## src/rtl/key_step_sampler.sv

```systemverilog
// -----------------------------------------------------------------------------
// key_step_sampler
//
// Front end for the bit-serial sequence detector. A raw active-low pushbutton
// is synchronized and debounced into exactly one single-cycle step strobe per
// press. At the strobe edge the synchronized switch level is captured as the
// serial data bit. Accepted steps are counted for display.
//
// Optional feature (macro KEY_STEP_AUTO_REPEAT_EN):
//   defined   - while the key is held, another strobe is emitted every
//               REPEAT_CYCLES clocks after acceptance.
//   undefined - exactly one strobe per press; REPEAT_CYCLES is not used.
//
// Ports:
//   CLOCK_50    in   system clock, all logic on rising edge
//   reset       in   asynchronous, active-high reset
//   key_n       in   raw pushbutton, 0 = pressed, asynchronous
//   sw_in       in   raw switch level (serial data bit), asynchronous
//   bit_valid   out  one-cycle strobe per accepted step
//   bit_out     out  data bit for the step, held between strobes
//   step_count  out  accepted steps, modulo 2^STEP_W
//   busy        out  high whenever the FSM is not in IDLE
//
// state        | meaning
// -------------+----------------------------------------------------------
// IDLE         | key released and debounced, waiting for a low key_s
// PRESS_WAIT   | key_s low, counting stable clocks before accepting press
// PRESSED      | press accepted (strobe issued), waiting for key_s high
// RELEASE_WAIT | key_s high, counting stable clocks before accepting release
//
// The counter clears on every state change.
// -----------------------------------------------------------------------------
module key_step_sampler #(
    parameter int DEBOUNCE_CYCLES = 250000,
    parameter int CNT_W           = 18,
    parameter int STEP_W          = 8,
    parameter int REPEAT_CYCLES   = 25000000
) (
    input  logic              CLOCK_50,
    input  logic              reset,
    input  logic              key_n,
    input  logic              sw_in,
    output logic              bit_valid,
    output logic              bit_out,
    output logic [STEP_W-1:0] step_count,
    output logic              busy
);

    typedef enum logic [1:0] {
        IDLE         = 2'd0,
        PRESS_WAIT   = 2'd1,
        PRESSED      = 2'd2,
        RELEASE_WAIT = 2'd3
    } state_t;

    localparam logic [CNT_W-1:0] DB_LAST = CNT_W'(DEBOUNCE_CYCLES - 1);
`ifdef KEY_STEP_AUTO_REPEAT_EN
    localparam logic [CNT_W-1:0] RP_LAST = CNT_W'(REPEAT_CYCLES - 1);
`endif

    // Legal ranges: DEBOUNCE_CYCLES >= 1, REPEAT_CYCLES >= 1. Nothing is built
    // here; out-of-range values simply make this block appear in elaboration.
    generate
        if (DEBOUNCE_CYCLES < 1 || REPEAT_CYCLES < 1) begin : g_param_out_of_range
        end
    endgenerate

    logic key_meta, key_s;
    logic sw_meta, sw_s;

    state_t           state, state_nxt;
    logic [CNT_W-1:0] cnt, cnt_nxt;
    logic             strobe;

    // Two-flop synchronizers; key resets to released, switch to 0.
    always_ff @(posedge CLOCK_50 or posedge reset) begin
        if (reset) begin
            key_meta <= 1'b1;
            key_s    <= 1'b1;
            sw_meta  <= 1'b0;
            sw_s     <= 1'b0;
        end else begin
            key_meta <= key_n;
            key_s    <= key_meta;
            sw_meta  <= sw_in;
            sw_s     <= sw_meta;
        end
    end

    always_ff @(posedge CLOCK_50 or posedge reset) begin
        if (reset) begin
            state      <= IDLE;
            cnt        <= '0;
            bit_valid  <= 1'b0;
            bit_out    <= 1'b0;
            step_count <= '0;
            busy       <= 1'b0;
        end else begin
            state     <= state_nxt;
            cnt       <= cnt_nxt;
            bit_valid <= strobe;
            busy      <= (state_nxt != IDLE);
            if (strobe) begin
                bit_out    <= sw_s;
                step_count <= step_count + STEP_W'(1);
            end
        end
    end

    always_comb begin
        state_nxt = state;
        cnt_nxt   = cnt;
        strobe    = 1'b0;
        case (state)
            IDLE: begin
                if (!key_s) begin
                    state_nxt = PRESS_WAIT;
                    cnt_nxt   = '0;
                end
            end
            PRESS_WAIT: begin
                if (key_s) begin
                    state_nxt = IDLE;
                    cnt_nxt   = '0;
                end else if (cnt == DB_LAST) begin
                    state_nxt = PRESSED;
                    cnt_nxt   = '0;
                    strobe    = 1'b1;
                end else begin
                    cnt_nxt = cnt + CNT_W'(1);
                end
            end
            PRESSED: begin
                if (key_s) begin
                    state_nxt = RELEASE_WAIT;
                    cnt_nxt   = '0;
                end
`ifdef KEY_STEP_AUTO_REPEAT_EN
                else if (cnt == RP_LAST) begin
                    cnt_nxt = '0;
                    strobe  = 1'b1;
                end else begin
                    cnt_nxt = cnt + CNT_W'(1);
                end
`endif
            end
            RELEASE_WAIT: begin
                // A low here is release bounce: return to PRESSED, no strobe.
                if (!key_s) begin
                    state_nxt = PRESSED;
                    cnt_nxt   = '0;
                end else if (cnt == DB_LAST) begin
                    state_nxt = IDLE;
                    cnt_nxt   = '0;
                end else begin
                    cnt_nxt = cnt + CNT_W'(1);
                end
            end
            default: begin
                state_nxt = IDLE;
                cnt_nxt   = '0;
            end
        endcase
    end

endmodule

```

## config.mk

```make
export PLATFORM = asap7
export DESIGN_NAME = key_step_sampler
export DESIGN_NICKNAME = d
export VERILOG_FILES = /design/src/rtl/key_step_sampler.sv
export SDC_FILE = /design/constraint.sdc
export NUM_CORES = 1
export LEC_CHECK = 0
export BUFFER_PORTS_ARGS = -buffer_cell BUFx2_ASAP7_75t_R
export CAP_MARGIN = 15
export CELL_PAD_IN_SITES_DETAIL_PLACEMENT = 1
export CELL_PAD_IN_SITES_GLOBAL_PLACEMENT = 2
export CORE_ASPECT_RATIO = 0.9
export CORE_UTILIZATION = 35
export CORNER = TC
export CTS_CLUSTER_SIZE = 30
export DETAILED_ROUTE_END_ITERATION = 16
export PLACE_DENSITY_LB_ADDON = 0.25
export SYNTH_ARGS = -nofsm -noshare
export SYNTH_HDL_FRONTEND = slang
export SYNTH_SLANG_ARGS = --single-unit
```

## constraint.sdc

```tcl
# times in ps, capacitances in fF
create_clock -name CLOCK_50 -period 720 [get_ports CLOCK_50]
set_clock_uncertainty 15 [all_clocks]
set_input_delay 72 -clock CLOCK_50 [delete_from_list [all_inputs] [get_ports CLOCK_50]]
set_output_delay 72 -clock CLOCK_50 [all_outputs]
set_load 2 [all_outputs]
```

==> flow_summary.toml, run 1 <==
[clock_network]
clkLatencyLatePin_ps = 53
cts_max_level = 2
cts_setup_buffers = 0
numCtsBuffers = 5
clkTransAtPathRegs_ps = 34
cts_sinks = 35
cts_tree = "built"
cts_buffer_depth = 2
cts_root_buf = "BUFx2"

[floorplanning]
die_area_um2 = 116
coreArea_um2 = 74.4
ioPinCount = 15
fp-row-count = 30
die-width_um = 11.2
die_y_um = 10.3
start_util_pct = 36.0

[critical_path]
start_kind = "register"
crit_fanout = 7
arrival_ps = 375
cp_common_cell = "OR5x1"
crit_type = "register to register"
r2r_start = "cnt[0]"
crit_path_end_kind = "register"
crit_buf_inv = 0
max_stage_delay_ps = 84
critPathLaunch = "cnt[0]"
reg2reg_depth = 5
critical_path_required_ps = 741
critPathSlowestCell = "DFFASRHQNx1"
crit_family = "simple AND/OR/NAND/NOR gates"
cp_cell_sequence = "OR5x1 -> OR5x1 -> OR4x1 -> XOR2x2 -> OA21x2"
path_depth = 5
crit_end = "cnt[17]"
r2r-end = "cnt[17]"
r2r_slack_ps = 366

[route]
highest_layer = "M5"
wire_per_inst_um = 1.56
drtPass1Iterations = 2
m4_wirelength_um = 22
wl_m3_um = 212
drt-vias-per-instance = 5.85
drc = 0
ant_nets = 0
vias = 1743
wirelength_um = 466
first_iter_violations = 46
wl_m2_um = 218

[timing]
setup_ws_ps = 366
fmax_ghz = 2.82
final_max_slew_viol_count = 0
slew_headroom_pct = 64.0
post-route-min-period_ps = 354
rsz0062_at_grt = "false"
finalSetupViolCount = 0
setup_tns_ps = 0
layout_worst_path_cycle_share_pct = 49.2
tightest_slew_ps = 115
hold_viol = 0

[run_status]
status = "complete, no violations"

[logic_synthesis]
syn_area_um2 = 26.8
synthArstFlopShare_pct = 100
ys_ff_latch = 35
ys_warn_count = 1
synth_cells = 185
post_synth_num_cell_types = 34
synth_flop_cell = "DFFASRHQNx1"
postSynthAreaPerCell_um2 = 0.145
ys_seq_area_share_pct = 49.6

[final_layout]
num-nets-final = 241
final_core_util_pct = 42.2
areaGrowthSynthToFinish_pct = 17.2
instances_no_fill = 298
drive_gt1_share_pct = 23.5
largest_register_ffs = 18
mostFrequentLayoutCells = "DFFASRHQNx1, TIEHIx1, INVx1, BUFx2, AO21x1"
largest_register = "cnt"
largestRegisters = "cnt: 18 flops, step_count: 8 flops, state: 2 flops"
n_antenna_cell = 0

[placement]
port_buffers = 14
place_hpwl_um = 342
gp_congestion = 0.533
dp.cells = 288
pre_cts_ws_ps = 374

[grt]
grt_pass1_vias = 1648
grt_pass1_wl_um = 784
grt_max_degree = 36
grt-ovfl-total = 0
track_usage_pct = 5.28

[power_and_ir_drop]
total_leakage_power_nw = 21.3
power_mw = 0.0798
powerDensity_nw_per_um2 = 2540
ir_drop_mv = 0.727

[min_path]
hp-class = "input port to register"

[run]
cap_violations = 0
worst min-delay path by stage:
stage,depth (start not counted),to,from
global route,2,sw_meta,sw_in
CTS,2,sw_meta,sw_in
global placement,1,sw_s,sw_meta
detailed placement,1,sw_s,sw_meta
floorplan,1,key_s,key_meta
finish,2,sw_meta,sw_in
cells in the mapped netlist, drive strengths merged, types with 2 or more instances:
cell / number / area [µm²]
AND2: 5 / 0.496
AND3: 6 / 0.525
AND4: 5 / 0.510
AO21: 21 / 1.85
AO221: 2 / 0.292
AOI21: 2 / 0.233
BUF: 6 / 0.700
DFFASRHQN: 35 / 13.3
INV: 33 / 1.44
NAND2: 5 / 0.437
NOR2: 9 / 0.787
OA21: 5 / 0.510
OA211: 2 / 0.233
OAI21: 3 / 0.350
OR2: 7 / 0.642
OR3: 13 / 1.15
OR4: 8 / 0.860
OR5: 5 / 0.583
XNOR2: 6 / 0.977
XOR2: 2 / 0.321
per-layer routing:
| metal | up-vias | track usage, % |
|---|---|---|
| M1 | 690 | - |
| M2 | 994 | 13.4 |
| M3 | 44 | 9.16 |
| M4 | 15 | 1.59 |
| M5 | 0 | 2.02 |
| M6 | 0 | 0 |
| M7 | - | 0 |
per-stage QoR:
step                      cell area [µm²]  hold slack, ps
after CTS                            31.4            13.3
after detailed placement             30.4            33.0
final                                31.4            15.1
after floorplan                      28.3            31.6
after global placement               30.4            32.2
after global routing                 31.4            10.5
where the power goes:
part	switching [mW]	internal (mW)
combinational	0.00491	0.00215
clock	0.0196	0.0181
sequential	0.000897	0.0342
logic make-up (layout without fill, tap and decap cells):
| kind of cell | after synthesis | in the layout | share of synthesized area (%) |
|---|---|---|---|
| and+or+nand+nor | 66 | 66 | 24.0 |
| other | 1 | 35 | 0.163 |
| buffers and inverters | 39 | 58 | 8.01 |
| xor gates and xnor gates | 8 | 8 | 4.85 |
| DFF | 35 | 35 | 49.6 |
| AOI/OAI and AO/OA | 36 | 36 | 13.4 |
area by class of cell:
class	count	area [µm²]
multi-input combinational	110	11.3
tie	35	1.53
tap	60	1.75
clock buffer	7	0.744
inverter	33	1.44
timing repair buffer	17	1.25
sequential	35	13.3
clock inverter	1	0.0729
fill	470	43.0
timing repair:
item / 4_1_cts / 5_1_grt
hold buffers: 2 / 0
hold endpoints to repair: 2 / 0
gates resized for setup: 0 / 0
setup endpoints to repair: 0 / 0
(Power assumes the default switching activity.)
==> run 2, diff against run 1 <==
- clock period: 720 -> 345 ps (I/O delays scaled with it)
==> run 2 against run 1 <==
Effect of this change: sequential share of layout area decreased by 1.5 points; combinational power increased by 150%; non-clock buffer count increased by 15; fmax increased by 7.0%; via count increased by 4.0%; highest routed layer unchanged.
==> flow_summary.toml, run 2 (synthesized netlist as in run 1, its figures left out) <==
[grt]
grt_util_m4_pct = 1.84
busiest_layer = "M2"
grt_pass1_vias = 1699
track_usage_pct = 5.43
grt-ovfl-total = 0
grt_pass1_wl_um = 806
use_m2_pct = 13.8
grt_use_m3_pct = 9.58
grt_max_degree = 25

[clock_network]
cts_sinks = 35
numCtsBuffers = 5
cts_max_level = 2
cts_setup_buffers = 0
cts_buffer_depth = 2
cts_root_buf = "BUFx2"
clkLatencyLatePin_ps = 53
cts_tree = "built"
cts_resized = 0
cts-hold-fix-buffers = 7
clkTransAtPathRegs_ps = 35

[critical_path]
crit_type = "register to register"
crit_buf_inv = 0
r2r_start = "cnt[3]"
crit_family = "simple AND/OR/NAND/NOR gates"
crit_path_end_kind = "register"
arrival_ps = 367
r2r_slack_ps = 14
max_stage_delay_ps = 78
critical_path_required_ps = 381
start_kind = "register"
r2r-end = "cnt[11]"
reg2reg_depth = 5
crit_fanout = 23
critPathSlowestCell = "DFFASRHQNx1"
cp_cell_sequence = "OR4x2 -> OR5x1 -> OA21x2 -> AND5x1 -> AO21x1"

[final_layout]
n_antenna_cell = 0
largest_register = "cnt"
num-nets-final = 256
mostFrequentLayoutCells = "DFFASRHQNx1, TIEHIx1, INVx1, BUFx2, AO21x1"
drive_gt1_share_pct = 28.1
multiInputGateArea_um2 = 11.3
largest_register_ffs = 18
areaGrowthSynthToFinish_pct = 21.5
largestRegisters = "cnt: 18 flops, step_count: 8 flops, state: 2 flops"
register_area_um2 = 13.3
nFillCells = 504

[timing]
rsz0062_at_grt = "false"
final_max_slew_viol_count = 0
setup_tns_ps = 0
slew_headroom_pct = 65.4
tightest_slew_ps = 111
finalSetupViolCount = 0
hold_viol = 0
setup_ws_ps = 13.8
layout_worst_path_cycle_share_pct = 96.0
fmax_ghz = 3.02
post-route-min-period_ps = 331

[placement]
pre_cts_ws_ps = 17.3
gp_congestion = 0.562
place_hpwl_um = 359
port_buffers = 14

[floorplanning]
fp-row-count = 30
start_util_pct = 36.0
ioPinCount = 15
die-width_um = 11.2
coreArea_um2 = 74.4
die_y_um = 10.3
die_area_um2 = 116

[route]
vias = 1813
drt-vias-per-instance = 5.79
wirelength_um = 489
wire_per_inst_um = 1.56
drc = 0
ant_nets = 0
first_iter_violations = 45
drtPass1Iterations = 3

[power_and_ir_drop]
ir_drop_mv = 1.48
total_leakage_power_nw = 23.3
powerDensity_nw_per_um2 = 5020

[run_status]
status = "complete, no violations"

[run]
cap_violations = 0

[min_path]
hp-class = "input port to async pin"
==> run 2: cell count changes in the layout (fill, tap and decap cells not counted), sizes merged <==
cell  delta
BUF     +15
==> run 2: final cells by class <==
| class | instances | share of cell area, % |
|---|---|---|
| Tap cell | 60 | 5.38 |
| Inverter | 33 | 4.44 |
| Clock inverter | 1 | 0.269 |
| Timing Repair Buffer | 32 | 7.66 |
| Clock buffer | 7 | 1.97 |
| Multi-Input combinational cell | 110 | 34.8 |
| Sequential cell | 35 | 40.8 |
| Tie cell | 35 | 4.71 |
==> run 2: how the worst max path moves through the flow <==
| stage | start | endpoint | slack, ps | cells past startpoint |
|---|---|---|---|---|
| after CTS | cnt[3] | cnt[11] | 13 | 5 |
| after global routing | cnt[3] | cnt[15] | 4 | 5 |
| after floorplan | cnt[0] | cnt[17] | 15 | 6 |
| after global placement | cnt[3] | step_count[6] | 19 | 5 |
| after detailed placement | cnt[3] | step_count[6] | 17 | 5 |
| final | cnt[3] | cnt[11] | 14 | 5 |
==> run 2: per-stage QoR <==
| step | area [µm²] | total power [mW] | utilization (%) | cells | hold slack, ps |
|---|---|---|---|---|---|
| 3_3_place_gp | 31.3 | 0.0915 | 42.1 | 298 | 24.9 |
| 3_5_place_dp | 31.3 | 0.0916 | 42.1 | 298 | 25.0 |
| 6_report | 32.5 | 0.163 | 43.7 | 313 | 0.951 |
| 5_1_grt | 32.5 | 0.170 | 43.7 | 313 | 3.27 |
| 4_1_cts | 32.5 | 0.165 | 43.7 | 313 | 3.44 |
| 2_1_floorplan | 28.3 | 0.0890 | - | 219 | 9.12 |
==> run 2: routing by layer <==
metal,routed length (µm),vias up
M6,0,0
M1,-,721
M4,23,13
M2,230,1028
M5,11,0
M3,224,51
M7,0,-
==> run 2: worst min-delay path: stages <==
cell	delay, ps
BUFx2	15
BUFx2	18
INVx1	42
==> run 2: report_power, final <==
| group | leakage, nW | internal, mW | total [mW] | switching, mW |
|---|---|---|---|---|
| logic | 17.3 | 0.00620 | 0.0174 | 0.0112 |
| clock network | 0.819 | 0.0311 | 0.0730 | 0.0419 |
| registers | 5.17 | 0.0713 | 0.0728 | 0.00147 |
==> run 3, diff against run 2 <==
- ABC_AREA: not set -> 1
==> run 3 against run 2 <==
Effect of this change: register-to-register slack improved by 26 ps; non-clock buffer count decreased by 5; via count rose by 8.3%; first-iteration DRC count down 24%; sequential power is essentially flat; combinational power shrank 5%; final cell count grew 12%; utilization decreased by 1.5 points; largest cell class is now multi-input combinational cells; largest power group is now registers.
==> flow_summary.toml, run 3 <==
[floorplanning]
die_area_um2 = 133
ioPinCount = 15
die-width_um = 12.0
die_y_um = 11.0
coreArea_um2 = 89.0
fp-row-count = 33
start_util_pct = 35.6

[logic_synthesis]
synth.area.top_cells = "DFFASRHQNx1, NAND2x1, XOR2x2, NOR2x1, OAI21x1"
yosysMostFrequentCell = "DFFASRHQNx1"
syn_area_um2 = 31.7
synthTopCellsByCount = "DFFASRHQNx1, INVx1, NAND2x1, NOR2x1, OAI21x1"
postSynthAreaPerCell_um2 = 0.145
ys_warn_count = 1
synthArstFlopShare_pct = 100
post_synth_num_cell_types = 30
ys_ff_latch = 35
yosysTopAreaCellShare_pct = 41.9
synth_top_area_cell = "DFFASRHQNx1"
ys_seq_area_share_pct = 41.9
synth_cells = 218
synth_flop_cell = "DFFASRHQNx1"

[clock_network]
clkLatencyLatePin_ps = 54
cts_tree = "built"
cts_sinks = 35
cts_setup_buffers = 0
cts_max_level = 2
cts_root_buf = "BUFx2"
cts_buffer_depth = 2
numCtsBuffers = 5
clkTransAtPathRegs_ps = 37

[final_layout]
multiInputGateArea_um2 = 16.2
largestRegisters = "cnt: 18 flops, step_count: 8 flops, state: 2 flops"
mostFrequentLayoutCells = "DFFASRHQNx1, TIEHIx1, INVx1, NAND2x1, BUFx2"
register_area_um2 = 13.3
num-nets-final = 288
areaGrowthSynthToFinish_pct = 18.9
drive_gt1_share_pct = 29.5
nFillCells = 582
largest_register_ffs = 18
final_core_util_pct = 42.3
largest_register = "cnt"
n_antenna_cell = 0

[route]
drt-vias-per-instance = 5.59
drtPass1Iterations = 2
vias = 1963
ant_nets = 0
first_iter_violations = 34
wirelength_um = 532
wire_per_inst_um = 1.52
drc = 0

[critical_path]
start_kind = "register"
r2r_slack_ps = 39
crit_fanout = 9
arrival_ps = 326
critical_path_required_ps = 366
crit_path_end_kind = "register"
crit_type = "register to register"

[min_path]
hp-class = "input port to async pin"

[placement]
port_buffers = 14
gp_congestion = 0.517
place_hpwl_um = 415

[timing]
layout_worst_path_cycle_share_pct = 88.6
hold_viol = 0
setup_tns_ps = 0
final_max_slew_viol_count = 0
fmax_ghz = 3.27
post-route-min-period_ps = 306
slew_headroom_pct = 54.0
tightest_slew_ps = 147
finalSetupViolCount = 0
rsz0062_at_grt = "false"

[run]
cap_violations = 0

[power_and_ir_drop]
total_leakage_power_nw = 26.2
ir_drop_mv = 1.36
powerDensity_nw_per_um2 = 4310

[run_status]
status = "complete, no violations"

[grt]
track_usage_pct = 5.18
grt_pass1_vias = 1832
grt-ovfl-total = 0
grt_max_degree = 17
grt_pass1_wl_um = 880
run 3: cell count changes in the layout (fill, tap and decap cells not counted), sizes merged, moves of 9 or more:
| cell | delta |
|---|---|
| NAND2 | +29 |
| NOR2 | +18 |
| AO21 | -16 |
| XOR2 | +14 |
| OAI21 | +12 |
| OR3 | -11 |
| INV | +9 |
run 3: power breakdown:
group / switching (mW) / internal, mW / leakage [nW]
Sequential: 0.00174 / 0.0714 / 5.17
Clock: 0.0448 / 0.0278 / 0.810
Combinational: 0.0111 / 0.00539 / 20.2
Total: 0.0576 / 0.105 / 26.2
run 3: kinds of logic (layout without fill, tap and decap cells):
logic type             count (synthesis)  after routing  synth area share, %
XOR/XNOR                              18             18                 9.26
AND/OR/NAND/NOR                       87             87                 28.9
flip-flops                            35             35                 41.9
buffers and inverters                 43             76                 6.82
AO/OA/AOI/OAI                         34             34                 13.0
other                                  1             35                0.138
run 3: final timing paths:
path                              start       to  cells after the start
worst min-delay path              reset  bit_out                      3
worst max register to register   cnt[0]  cnt[16]                      7
min in group CLOCK_50             sw_in  sw_meta                      4
worst min register to register  sw_meta     sw_s                      1
worst max-delay path             cnt[0]  cnt[16]                      7
max in group asynchronous         reset   cnt[9]                      4
run 3: worst max-delay path, stage by stage (launching register included):
cell	delay [ps]
DFFASRHQNx1	83
NOR2x2	26
NAND2x2	33
NOR3x1	34
NOR2x2	29
BUFx3	35
OAI21x1	16
OAI21x1	13
run 3: per-stage QoR:
step	power (mW)	area (µm²)	hold WS [ps]	setup slack [ps]	std cells
finish	0.162	37.6	10.0	39.3	351
floorplan	0.0879	33.1	9.12	69.2	252
global route	0.168	37.6	7.03	30.2	351
CTS	0.164	37.6	8.49	39.2	351
global placement	0.0910	36.4	24.9	45.1	336
detailed placement	0.0911	36.4	25.0	42.5	336
run 3: final cells by class:
cell class	instances	area share [%]
tap	66	5.11
clock buffer	6	1.43
tie	35	4.07
sequential	35	35.3
clock inverter	2	0.504
timing repair buffer	27	5.46
multi-input combinational	139	43.0
inverter	41	5.15
run 3: what timing repair did:
| action | 4_1_cts | 5_1_grt |
|---|---|---|
| hold buffers | 7 | 0 |
| endpoints found under the hold margin | 13 | 0 |
| resized for setup | 0 | 0 |
run 3: per-layer routing:
layer / wire length (µm) / share of wire [%] / vias to the layer above / track usage (%)
M1: - / - / 762 / -
M2: 255 / 48 / 1150 / 13.1
M3: 242 / 45 / 40 / 9.22
M4: 20 / 3.8 / 11 / 1.53
M5: 14 / 2.6 / 0 / 1.63
M6: 0 / 0 / 0 / 0
M7: 0 / 0 / - / 0
